**config.mk**
```make
export PLATFORM = asap7
export DESIGN_NAME = iter_divider
export DESIGN_NICKNAME = d
export VERILOG_FILES = /design/src/rtl/iter_divider.sv
export SDC_FILE = /design/constraint.sdc
export NUM_CORES = 1
export LEC_CHECK = 0
export CAP_MARGIN = 20
export CORE_ASPECT_RATIO = 1.5
export CORE_MARGIN = 1
export CORE_UTILIZATION = 60
export CORNER = BC
export DETAILED_ROUTE_END_ITERATION = 16
export DONT_BUFFER_PORTS = 1
export PLACE_DENSITY_LB_ADDON = 0.3
export REMOVE_ABC_BUFFERS = 1
export SYNTH_ARGS = -nofsm -noshare
export SYNTH_HDL_FRONTEND = slang
export SYNTH_SLANG_ARGS = --single-unit
```
**constraint.sdc**
```tcl
# times in ps, capacitances in fF
create_clock -name CLK -period 485 [get_ports CLK]
set_input_delay 97 -clock CLK [delete_from_list [all_inputs] [get_ports CLK]]
set_output_delay 97 -clock CLK [all_outputs]
set_load 3 [all_outputs]
```
**src/rtl/iter_divider.sv**
```systemverilog
// Multi-cycle restoring divider: one quotient bit per clock, signed operands
// handled as magnitudes with a final sign-correction step.
//
// state | meaning
// IDLE  | waiting for START; divide-by-zero answered here in one cycle
// CALC  | WIDTH shift/trial-subtract steps on the magnitudes
// FIX   | apply operand signs, publish results, pulse DONE
module iter_divider #(
    parameter int WIDTH = 32
) (
    input  logic             CLK,
    input  logic             RST_N,
    input  logic             START,
    input  logic             SIGNED,
    input  logic [WIDTH-1:0] DIVIDEND,
    input  logic [WIDTH-1:0] DIVISOR,
    output logic             BUSY,
    output logic             DONE,
    output logic [WIDTH-1:0] QUOTIENT,
    output logic [WIDTH-1:0] REMAINDER,
    output logic             DIV_BY_ZERO
);

    localparam int CNT_W = (WIDTH > 2) ? $clog2(WIDTH) : 1;

    typedef enum logic [1:0] {
        IDLE,
        CALC,
        FIX
    } state_t;

    state_t           state;
    logic [CNT_W-1:0] count;
    logic [WIDTH-1:0] rem;
    logic [WIDTH-1:0] quo;
    logic [WIDTH-1:0] dvs;
    logic             neg_quo;
    logic             neg_rem;

    logic [WIDTH-1:0] mag_a;
    logic [WIDTH-1:0] mag_b;
    logic [WIDTH-1:0] restored;
    logic [WIDTH:0]   diff;

    // quo doubles as the dividend shift register: MSB out, quotient bit in
    always_comb begin
        mag_a    = (SIGNED && DIVIDEND[WIDTH-1]) ? -DIVIDEND : DIVIDEND;
        mag_b    = (SIGNED && DIVISOR[WIDTH-1])  ? -DIVISOR  : DIVISOR;
        restored = {rem[WIDTH-2:0], quo[WIDTH-1]};
        diff     = {rem, quo[WIDTH-1]} - {1'b0, dvs};
    end

    always_ff @(posedge CLK or negedge RST_N) begin
        if (!RST_N) begin
            state       <= IDLE;
            count       <= '0;
            rem         <= '0;
            quo         <= '0;
            dvs         <= '0;
            neg_quo     <= 1'b0;
            neg_rem     <= 1'b0;
            BUSY        <= 1'b0;
            DONE        <= 1'b0;
            QUOTIENT    <= '0;
            REMAINDER   <= '0;
            DIV_BY_ZERO <= 1'b0;
        end else begin
            case (state)
                IDLE: begin
                    DONE <= 1'b0;
                    if (START) begin
                        if (DIVISOR == '0) begin
                            QUOTIENT    <= '1;
                            REMAINDER   <= DIVIDEND;
                            DIV_BY_ZERO <= 1'b1;
                            DONE        <= 1'b1;
                        end else begin
                            neg_quo <= SIGNED & (DIVIDEND[WIDTH-1] ^ DIVISOR[WIDTH-1]);
                            neg_rem <= SIGNED & DIVIDEND[WIDTH-1];
                            quo     <= mag_a;
                            dvs     <= mag_b;
                            rem     <= '0;
                            count   <= '0;
                            BUSY    <= 1'b1;
                            state   <= CALC;
                        end
                    end
                end
                CALC: begin
                    if (!diff[WIDTH]) begin
                        rem <= diff[WIDTH-1:0];
                        quo <= {quo[WIDTH-2:0], 1'b1};
                    end else begin
                        rem <= restored;
                        quo <= {quo[WIDTH-2:0], 1'b0};
                    end
                    count <= count + CNT_W'(1);
                    if (count == CNT_W'(WIDTH - 1)) begin
                        state <= FIX;
                    end
                end
                FIX: begin
                    QUOTIENT    <= neg_quo ? -quo : quo;
                    REMAINDER   <= neg_rem ? -rem : rem;
                    DIV_BY_ZERO <= 1'b0;
                    DONE        <= 1'b1;
                    BUSY        <= 1'b0;
                    state       <= IDLE;
                end
                default: state <= IDLE;
            endcase
        end
    end

endmodule

```
==> metrics.md, run 1 <==
| Metric | Value |
|---|---|
| Worst Path Class, Setup | `input port to register` |
| HPWL after DPL | `about 3.0 mm` |
| Post-synthesis adder-cell area fraction | `about 1.4%` |
| Share of layout cells above drive strength 1 | `34.9%` |
| Clock Latency Late Sink | `61 ps` |
| RSZ-0062 raised after global routing | `false` |
| Synth top area cells | `DFFASRHQNx1, XNOR2x2, AO21x1` |
| Main synth FF type | `DFFASRHQNx1` |
| Initial core utilization | `60.5%` |
| Max Cap Viol | `0` |
| Root Buffer | `BUFx8` |
| IO buf count | `0` |
| Worst slew margin | `a little over a quarter` |
| Ys async rst share | `100%` |
| Post-route ant nets | `0` |
| Global route overflow | `0` |
| Final Max Tran Viols | `0` |
| CP arrival | `441 ps` |
| Setup crit start kind | `input port` |
| Area leader, netlist | `DFFASRHQNx1` |
| Worst setup margin | `between 80 and 90 ps` |
| Dpl ws | `31.3 ps` |
| Worst-Margin Slew | `232 ps` |
| Final TNS setup | `0 ps` |
| Static Leak | `around 120 nW` |
| Die ar. | `390 um2` |
| Post-synthesis compound-gate area fraction | `24.3%` |
| Outcome | `complete, no violations` |
| Largest family of logic cells by synthesized area | `compound AO/OA/AOI/OAI gates` |
| Vias | `12800` |
| PD cells | `22500 nW/um2` |
| Multi-input gate area in the final layout | `approximately 110 um2` |
| # Post-CTS Setup Buffers | `0` |
| Drt pass-1 iters | `4` |
| WL final | `3.83 mm` |
| # clock sinks | `172` |
| WL/cell | `2.34 um` |
| Synth Warn # | `1` |
| Core Box Area | `311 um2` |
| Avg Inst Size Synth | `0.141 um2` |
| IO Pins | `roughly 140` |
| Fmax | `between 2000 and 3000 MHz` |
| Filler cell count | `1667` |
| Num CTS Buffers | `17` |
| Die Y | `approximately 24 um` |
| Maximum root-to-sink buffer count | `2` |
| Vias/cell | `slightly below 8` |
| Vias in the first global route | `11900` |
| WHS | `18.4 ps` |
| Pwr Total | `4.58 mW` |
| GP Congestion | `0.563` |
| Clk slew on worst S/H paths | `approximately 11 ps` |
| Post-synthesis sequential area ratio | `34.6%` |
| Fin crit period | `400 ps` |
| Area added between synthesis and finish | `7.90%` |
| Worst EP required | `between 500 and 600 ps` |
| Simple-gate portion of the synthesized area | `18.0%` |
| # rows | `80` |
| Residual DRC | `0` |
| Crit-path max FO | `16` |
| CTS Hold Buffers Added | `0` |
| Post-Synthesis Cell Area | `around 190 um2` |
| Net count reported at finish | `1534` |
| Iter 0 DRT Violations | `226` |
| Xor/xnor share of the synthesized area | `between 10% and 20%` |
| Final Cycle Share | `approximately 82%` |
| CTS H-tree depth | `4` |
| Final Setup Violations | `0` |
| Seq cells post-synth | `172` |
| Reg area | `~65 um2` |
| Post-Syn Instances | `1336` |
| GRT Overall Usage | `12.0%` |
| CTS tree | `built` |
| Crit path capture type | `register` |
| Die W | `16.5 um` |
| PostCTS Resize Cnt | `0` |
| VDD IR max | `~0.006 V` |
| Hold Crit Class | `input port to async pin` |
| Final hold violations | `0` |
| First-pass GRT wire length | `5.97 mm` |
| Worst Clk Skew | `5.35 ps` |
| Largest net degree at the start of global routing | `173` |
| Yosys cell types | `46` |
| Most frequent cells in the layout | `DFFASRHQNx1, TIEHIx1, XNOR2x2` |
| N_diodes | `0` |
| Post-synth top area share | `34.6%` |
[final timing paths]
path                            cells after the start          end  slack, ps   startpoint
max in group asynchronous                           0       rem[3]        391        RST_N
worst min-delay path                                0         BUSY         18        RST_N
worst min register to register                      1  QUOTIENT[2]         38  QUOTIENT[2]
worst max register to register                     13       rem[5]         88       rem[0]
worst max-delay path                               11      dvs[26]         85   DIVISOR[4]
min in group CLK                                    1  QUOTIENT[2]         38  QUOTIENT[2]
[synth_stat cells, types with 2 or more instances]
library cell and count:
AO22x1 12, AO21x1 126, NOR3x1 2, NOR2x1 25
OA21x2 71, OA222x2 19, BUFx2 63, MAJx2 18
AO32x1 33, AND2x2 89, AND3x1 52, INVx1 135
AOI221x1 2, OA211x2 12, BUFx3 5, AND5x1 6
INVx2 18, BUFx4f 2, AOI22x1 27, OAI21x1 16
OA31x2 2, XOR2x2 26, AOI21x1 6, OR3x1 40
OAI22x1 4, AO222x2 39, OR5x1 4, NAND2x1 62
AND4x1 17, OR4x1 16, BUFx6f 4, XNOR2x2 149
DFFASRHQNx1 172, NAND3x1 19, AO221x1 13, NOR2x2 2
OR2x2 19
[metal layers]
metal,wire length (um),global-route usage [%],vias up,share of wire (%)
M6,0,0,0,0
M3,2110,27.6,690,55
M5,179,4.06,2,4.7
M7,0,0,-,0
M2,1180,23.4,7199,31
M1,-,-,4818,-
M4,364,3.06,110,9.5
[final cells by class]
cell class / count / share of cell area [%]
Timing Repair Buffer: 13 / 0.645
Tap cell: 160 / 2.29
Sequential cell: 172 / 32.1
Clock buffer: 24 / 3.17
Multi-Input combinational cell: 936 / 54.3
Tie cell: 172 / 3.70
Inverter: 153 / 3.42
Clock inverter: 7 / 0.409
[worst max-delay path: stages]
cell and delay, ps:
OR5x1 40, OR4x1 42, OR3x1 28, OR2x2 22
OR4x1 37, OR4x1 35, AND3x1 35, NAND2x2 34
BUFx3 31, AND2x2 20, AO21x1 11
[cells by family (layout without fill, tap and decap cells)]
| group | count (synthesis) | in the layout |
|---|---|---|
| xor+xnor | 175 | 175 |
| flops | 172 | 172 |
| buf+inv | 227 | 197 |
| fa+ha+maj | 19 | 19 |
| compound gates | 385 | 385 |
| other cells | 1 | 172 |
| simple gates | 357 | 357 |
[registers in the layout (all words and copies together), names as in the netlist]
register	cells
rem	32
REMAINDER	32
QUOTIENT	32
count	5
BUSY	1
state	2
quo	32
neg_rem	1
neg_quo	1
dvs	32
DONE	1
DIV_BY_ZERO	1
[where the power goes]
| part | switching, mW | internal [mW] | leakage (nW) |
|---|---|---|---|
| clock | 0.230 | 0.383 | 6.84 |
| combinational | 1.27 | 1.54 | 91.7 |
| sequential | 0.330 | 0.824 | 20.1 |
| total | 1.83 | 2.75 | 119 |
[stage by stage]
step | cells | util [%] | cell area (um2)
floorplan | 1433 | - | 190
global placement | 1606 | 62.9 | 196
detailed placement | 1606 | 62.9 | 196
CTS | 1637 | 65.3 | 203
global route | 1637 | 65.3 | 203
finish | 1637 | 65.3 | 203
Power figures use the tool's default switching activity.
==> run 2: changes to the inputs <==
--- a/config.mk
+++ b/config.mk
@@ -5,10 +5,11 @@
 export SDC_FILE = /design/constraint.sdc
 export NUM_CORES = 1
 export LEC_CHECK = 0
+export ABC_AREA = 1
 export CAP_MARGIN = 20
 export CORE_ASPECT_RATIO = 1.5
 export CORE_MARGIN = 1
-export CORE_UTILIZATION = 60
+export CORE_UTILIZATION = 59
 export CORNER = BC
 export DETAILED_ROUTE_END_ITERATION = 16
 export DONT_BUFFER_PORTS = 1
==> constraint.sdc (replaced) <==
# times in ps, capacitances in fF
create_clock -name CLK -period 330 [get_ports CLK]
set_input_delay 66 -clock CLK [delete_from_list [all_inputs] [get_ports CLK]]
set_output_delay 66 -clock CLK [all_outputs]
set_load 3 [all_outputs]
==> metrics.md, run 2 <==
| Metric | Value |
|---|---|
| Worst Clk Skew | `approximately 7.6 ps` |
| Die ar. | `512 um2` |
| Most frequent cells after synthesis | `INVx1, OAI21x1, NAND2x1` |
| Setup crit start kind | `register` |
| Worst EP required | `376 ps` |
| Final Cycle Share | `92.6%` |
| Post-synthesis sequential area ratio | `26.1%` |
| Vias | `roughly 18000` |
| Reg area | `65.2 um2` |
| HPWL after DPL | `4.52 mm` |
| HP Start | `DIVIDEND[4]` |
| # rows | `93` |
| Filler cell count | `2296` |
| FF-to-FF End | `rem[26]` |
| Share of layout cells above drive strength 1 | `16.3%` |
| Worst-path cell chain | `INVx1 > NAND2x1 > AOI21x1 > AOI21x1 > OAI21x1 > AOI21x1 > INVx2 > OAI21x1 > NAND2x2 > BUFx6f > NAND2x1 > OAI21x1 > NAND2x1` |
| CP arrival | `352 ps` |
| Die Y | `27.2 um` |
| Area leader, netlist | `DFFASRHQNx1` |
| Fmax | `3270 MHz` |
| CP delay by family, top | `compound AO/OA/AOI/OAI gates` |
| # Post-CTS Setup Buffers | `0` |
| Multi-input gate area in the final layout | `161 um2` |
| Yosys cell types | `41` |
| Final Setup Violations | `0` |
| Iter 0 DRT Violations | `between 200 and 300` |
| Clk slew on worst S/H paths | `17 ps` |
| First-pass GRT wire length | `about 8.6 mm` |
| RSZ-0062 raised after global routing | `false` |
| Die W | `about 19 um` |
| WL/cell | `around 2.3 um` |
| Global route overflow | `0` |
| Avg Inst Size Synth | `0.121 um2` |
| Fin crit period | `305 ps` |
| N_diodes | `0` |
| Crit-path max FO | `8` |
| Core Box Area | `roughly 420 um2` |
| Seq cells post-synth | `172` |
| Worst r2r src | `rem[21]` |
| Net count reported at finish | `2277` |
| Most frequent cell after synthesis | `INVx1` |
| Root Buffer | `BUFx8` |
| Max Cap Viol | `0` |
| Outcome | `complete, no violations` |
| Static Leak | `146 nW` |
| IO Pins | `135` |
| Worst Path Class, Setup | `register to register` |
| CTS tree | `built` |
| Worst-Margin Slew | `243 ps` |
| GRT Overall Usage | `13.2%` |
| Synth Warn # | `1` |
| Worst Path Buf+Inv | `3` |
| Worst slew margin | `23.9%` |
| Most frequent cells in the layout | `INVx1, OAI21x1, NAND2x1` |
| PD cells | `31900 nW/um2` |
| Post-route ant nets | `0` |
| Slowest stage cell on the critical path | `DFFASRHQNx1` |
| Final Max Tran Viols | `0` |
| Maximum root-to-sink buffer count | `2` |
| GR Util M2 | `25.4%` |
| Post-Syn Instances | `a little over 2000` |
| Hold Path Sink | `REMAINDER[4]` |
| Residual DRC | `0` |
| Hold Crit Class | `input port to register` |
| # clock sinks | `172` |
| Vias in the first global route | `~16000` |
| Clock Latency Late Sink | `63 ps` |
| Area added between synthesis and finish | `7.43%` |
| Pwr Total | `8.58 mW` |
| Ys async rst share | `between 90% and 100%` |
| Post-synth top area share | `approximately a quarter` |
| Largest stage delay, worst path | `approximately 66 ps` |
| CTS H-tree depth | `4` |
| Initial core utilization | `between 50% and 60%` |
| WL final | `~5.5 mm` |
| GP Congestion | `0.644` |
| Most Crowded Layer GR | `M3` |
| Final TNS setup | `0 ps` |
| Hold path cells | `2` |
| FF-to-FF path depth | `13` |
| R2R Setup Slk | `between 20 and 25 ps` |
| Main synth FF type | `DFFASRHQNx1` |
| Post-Synthesis Cell Area | `roughly 250 um2` |
| Final hold violations | `0` |
| VDD IR max | `0.0123 V` |
| Largest net degree at the start of global routing | `roughly 130` |
| Most common cell after layout, fill and taps aside | `INVx1` |
| Vias/cell | `7.28` |
| CTS Hold Buffers Added | `3` |
| IO buf count | `0` |
| Drt pass-1 iters | `4` |
| Crit path capture type | `register` |
| M3 Usage GRT | `32.3%` |
| Synth top area cells | `DFFASRHQNx1, OAI21x1, AOI21x1` |
| M4 usage | `around 2.8%` |
| Num CTS Buffers | `17` |
-- run 2: power by group --
group          switching (mW)  internal [mW]
clock                   0.406          0.504
sequential              0.488           1.30
combinational            3.60           2.28
total                    4.49           4.09
-- run 2: stage by stage --
stage / instance area (um2) / hold slack [ps] / std cells / util [%] / setup slack, ps
6_report: 269 / 2.48 / 2407 / 64.0 / 24.5
5_1_grt: 269 / 0.957 / 2407 / 64.0 / 16.8
4_1_cts: 269 / 2.61 / 2407 / 64.0 / 29.0
3_5_place_dp: 260 / 38.3 / 2372 / 61.8 / 21.3
3_3_place_gp: 260 / 37.8 / 2372 / 61.8 / 24.3
2_1_floorplan: 248 / 36.9 / 2128 / - / -594
-- run 2: how the worst max path moves through the flow --
stage                    start  endpoint  slack, ps  cells after the start
floorplan             state[1]   rem[28]       -594                      6
global placement    DIVISOR[1]    dvs[4]         24                     11
detailed placement  DIVISOR[1]    dvs[4]         21                     11
CTS                    rem[21]   rem[26]         29                     13
global route           rem[21]   rem[25]         17                     13
finish                 rem[21]   rem[26]         25                     13
-- run 2: worst reg2reg max path: stages (launching register included) --
cell         delay, ps
DFFASRHQNx1         66
INVx1               32
NAND2x1             16
AOI21x1             13
AOI21x1             18
OAI21x1             14
AOI21x1             24
INVx2               14
OAI21x1             21
NAND2x2             16
BUFx6f              23
NAND2x1             16
OAI21x1             10
NAND2x1              8
-- run 2: kinds of logic (layout without fill, tap and decap cells) --
| kind of cell | count (synthesis) | after routing | synth area share [%] |
|---|---|---|---|
| other | 1 | 172 | 0.0175 |
| xor gates and xnor gates | 125 | 125 | 8.04 |
| AOI/OAI and AO/OA | 637 | 637 | 28.6 |
| DFF | 172 | 172 | 26.1 |
| adders and majority gates | 1 | 1 | 0.0816 |
| buffers and inverters | 433 | 414 | 9.66 |
| and+or+nand+nor | 700 | 700 | 27.6 |
-- run 2: cell type report --
type | count | area share (%)
Tie cell | 172 | 2.80
Clock inverter | 15 | 1.24
Timing Repair Buffer | 61 | 2.53
Inverter | 321 | 5.34
Multi-Input combinational cell | 1463 | 59.9
Tap cell | 186 | 2.02
Sequential cell | 172 | 24.2
Clock buffer | 17 | 1.97
-- run 2: per-layer routing --
layer / vias up / wire, um
M7: - / 0
M6: 0 / 7
M5: 4 / 138
M4: 107 / 467
M3: 893 / 3200
M2: 9789 / 1690
M1: 6730 / -
==> run 3: changes to the inputs <==
--- a/config.mk
+++ b/config.mk
@@ -7,9 +7,11 @@
 export LEC_CHECK = 0
 export ABC_AREA = 1
 export CAP_MARGIN = 20
+export CELL_PAD_IN_SITES_DETAIL_PLACEMENT = 0
+export CELL_PAD_IN_SITES_GLOBAL_PLACEMENT = 1
 export CORE_ASPECT_RATIO = 1.5
 export CORE_MARGIN = 1
-export CORE_UTILIZATION = 59
+export CORE_UTILIZATION = 46
 export CORNER = BC
 export DETAILED_ROUTE_END_ITERATION = 16
 export DONT_BUFFER_PORTS = 1
==> constraint.sdc (replaced) <==
# times in ps, capacitances in fF
create_clock -name CLK -period 260 [get_ports CLK]
set_input_delay 52 -clock CLK [delete_from_list [all_inputs] [get_ports CLK]]
set_output_delay 52 -clock CLK [all_outputs]
set_load 3 [all_outputs]
==> metrics.md, run 3 (synthesized netlist as in run 2, its figures left out) <==
| Metric | Value |
|---|---|
| Crit-path max FO | `5` |
| HPWL after DPL | `5.22 mm` |
| Final hold violations | `0` |
| Initial core utilization | `46.4%` |
| Fin crit period | `between 200 and 300 ps` |
| IO Pins | `135` |
| WHS | `3.79 ps` |
| Slowest stage cell on the critical path | `DFFASRHQNx1` |
| Worst-Margin Slew | `266 ps` |
| Worst Clk Skew | `between 6 and 7 ps` |
| First-pass GRT wire length | `around 9.5 mm` |
| Non-Filler Instances | `~2700` |
| Iter 0 DRT Violations | `263` |
| Residual DRC | `0` |
| Die ar. | `643 um2` |
| Most common cell after layout, fill and taps aside | `INVx1` |
| HP Start | `DIVIDEND[14]` |
| Setup crit start kind | `register` |
| Worst slew margin | `17.0%` |
| Vias | `18500` |
| Maximum root-to-sink buffer count | `2` |
| Post-route ant nets | `0` |
| Vias/cell | `6.76` |
| WL/cell | `2.27 um` |
| Hold path cells | `3` |
| Layout Utilization | `55.1%` |
| Final Setup Violations | `33` |
| Static Leak | `175 nW` |
| PD cells | `41300 nW/um2` |
| Most frequent cells in the layout | `INVx1, BUFx3, OAI21x1` |
| Outcome | `finished, violations left` |
| IO buf count | `0` |
| Fmax | `3540 MHz` |
| Num CTS Buffers | `17` |
| Largest stage delay, worst path | `between 40 and 50 ps` |
| WL final | `6.22 mm` |
| N_diodes | `0` |
| Net count reported at finish | `2586` |
| Vias in the first global route | `17700` |
| FF-to-FF End | `rem[25]` |
| Root Buffer | `BUFx8` |
| GP Congestion | `0.617` |
| GRT Overall Usage | `11.9%` |
| Clock Latency Late Sink | `63 ps` |
| CP arrival | `326 ps` |
| Worst Path Class, Setup | `register to register` |
| Die Y | `30.6 um` |
| Worst EP required | `304 ps` |
| Worst r2r src | `dvs[0]` |
| Max Cap Viol | `0` |
| Cell repeated most along the worst path | `OAI21x1` |
| VDD IR max | `0.0115 V` |
| Die W | `between 20 and 25 um` |
| Core Box Area | `539 um2` |
| Hold Crit Class | `input port to register` |
| CTS H-tree depth | `4` |
| # clock sinks | `172` |
| RSZ-0062 raised after global routing | `true` |
| Global route overflow | `0` |
| R2R Setup Slk | `-22 ps` |
| Hold Path Sink | `REMAINDER[14]` |
| Area added between synthesis and finish | `18.7%` |
| Drt pass-1 iters | `4` |
| Share of layout cells above drive strength 1 | `between 20% and 30%` |
| CTS tree | `built` |
| # rows | `105` |
| Worst setup margin | `-22.3 ps` |
| Crit path capture type | `register` |
| FF-to-FF path depth | `15` |
| Clk slew on worst S/H paths | `approximately 12 ps` |
| Final Max Tran Viols | `0` |
| Final Cycle Share | `109%` |
| Failing checks | `negative setup slack` |
| Largest net degree at the start of global routing | `78` |
| Worst-path cell chain | `INVx1 > NAND2x1 > FAx1 > BUFx3 > NOR2x2 > OAI21x1 > OAI21x1 > NAND2x1 > AOI21x1 > OAI21x1 > BUFx3 > AOI21x1 > BUFx3 > OAI21x1 > NAND2x1` |
| Post-Place Cells | `2659` |
==> run 3: cell count changes in the layout (fill, tap and decap cells not counted), moves of 3 or more <==
cell | previous run | this run
BUFx3 | 44 | 286
BUFx6f | 12 | 46
CKINVDCx6p67 | 4 | 0
NOR3x1 | 25 | 22
NOR2x1 | 216 | 212
NOR3x2 | 2 | 5
NOR2x2 | 14 | 18
BUFx2 | 2 | 36
==> run 3: layer usage <==
metal	up-vias	wire length, um	GRT usage (%)
M1	7341	-	-
M2	10300	1960	22.5
M3	748	3560	28.4
M4	145	441	2.54
M5	2	256	3.70
M6	2	0	0
M7	-	0	0
==> run 3: final cells by class <==
| class | count | area (um2) |
|---|---|---|
| Clock buffer | 20 | 5.79 |
| Tie cell | 172 | 7.52 |
| Tap cell | 210 | 6.12 |
| Timing Repair Buffer | 370 | 34.7 |
| Inverter | 321 | 14.3 |
| Multi-Input combinational cell | 1463 | 162 |
| Fill cell | 2975 | 242 |
| Clock inverter | 11 | 1.43 |
| Sequential cell | 172 | 65.2 |
==> run 3: critical path, delay by kind of cell (launching register included) <==
family | cells | cell delay (ps)
AO/OA/AOI/OAI | 6 | 75
adder cells (fa/ha/maj) | 1 | 22
buffers and inverters | 4 | 74
flip-flops | 1 | 44
AND/OR/NAND/NOR | 4 | 45
==> run 3: timing repair <==
action / 4_1_cts / 5_1_grt
pin swaps: 26 / 29
hold buffers: 36 / 0
setup buffers: 6 / 5
cloned: 2 / 0
endpoints found under the setup margin: 38 / 45
endpoints found under the hold margin: 92 / 0
==> run 3: how the worst max path moves through the flow <==
stage | slack (ps) | end | cells after the start | from
after floorplan | -664 | rem[28] | 6 | state[1]
after global placement | -15 | rem[3] | 14 | dvs[0]
after detailed placement | -18 | rem[6] | 14 | dvs[0]
after CTS | -23 | rem[21] | 15 | dvs[0]
after global routing | -32 | rem[23] | 15 | dvs[0]
final | -22 | rem[25] | 15 | dvs[0]
==> run 3: per-stage QoR <==
stage / total power, mW / setup WS, ps / TNS [ps] / cell area (um2)
3_5_place_dp: 11.0 / -18.4 / -1039 / 285
6_report: 12.3 / -22.3 / -579 / 297
5_1_grt: 12.7 / -32.1 / -924 / 297
3_3_place_gp: 10.9 / -14.8 / -701 / 285
4_1_cts: 12.2 / -22.8 / -620 / 296
2_1_floorplan: 8.93 / -664 / -58458 / 248
==> run 3: power by group <==
group          leakage (nW)  switching (mW)  total [mW]  internal [mW]
Clock                  6.57           0.463        1.13          0.663
Sequential             19.7           0.442        2.09           1.65
Combinational           148            5.08        9.04           3.95
Total                   175            5.99        12.3           6.27
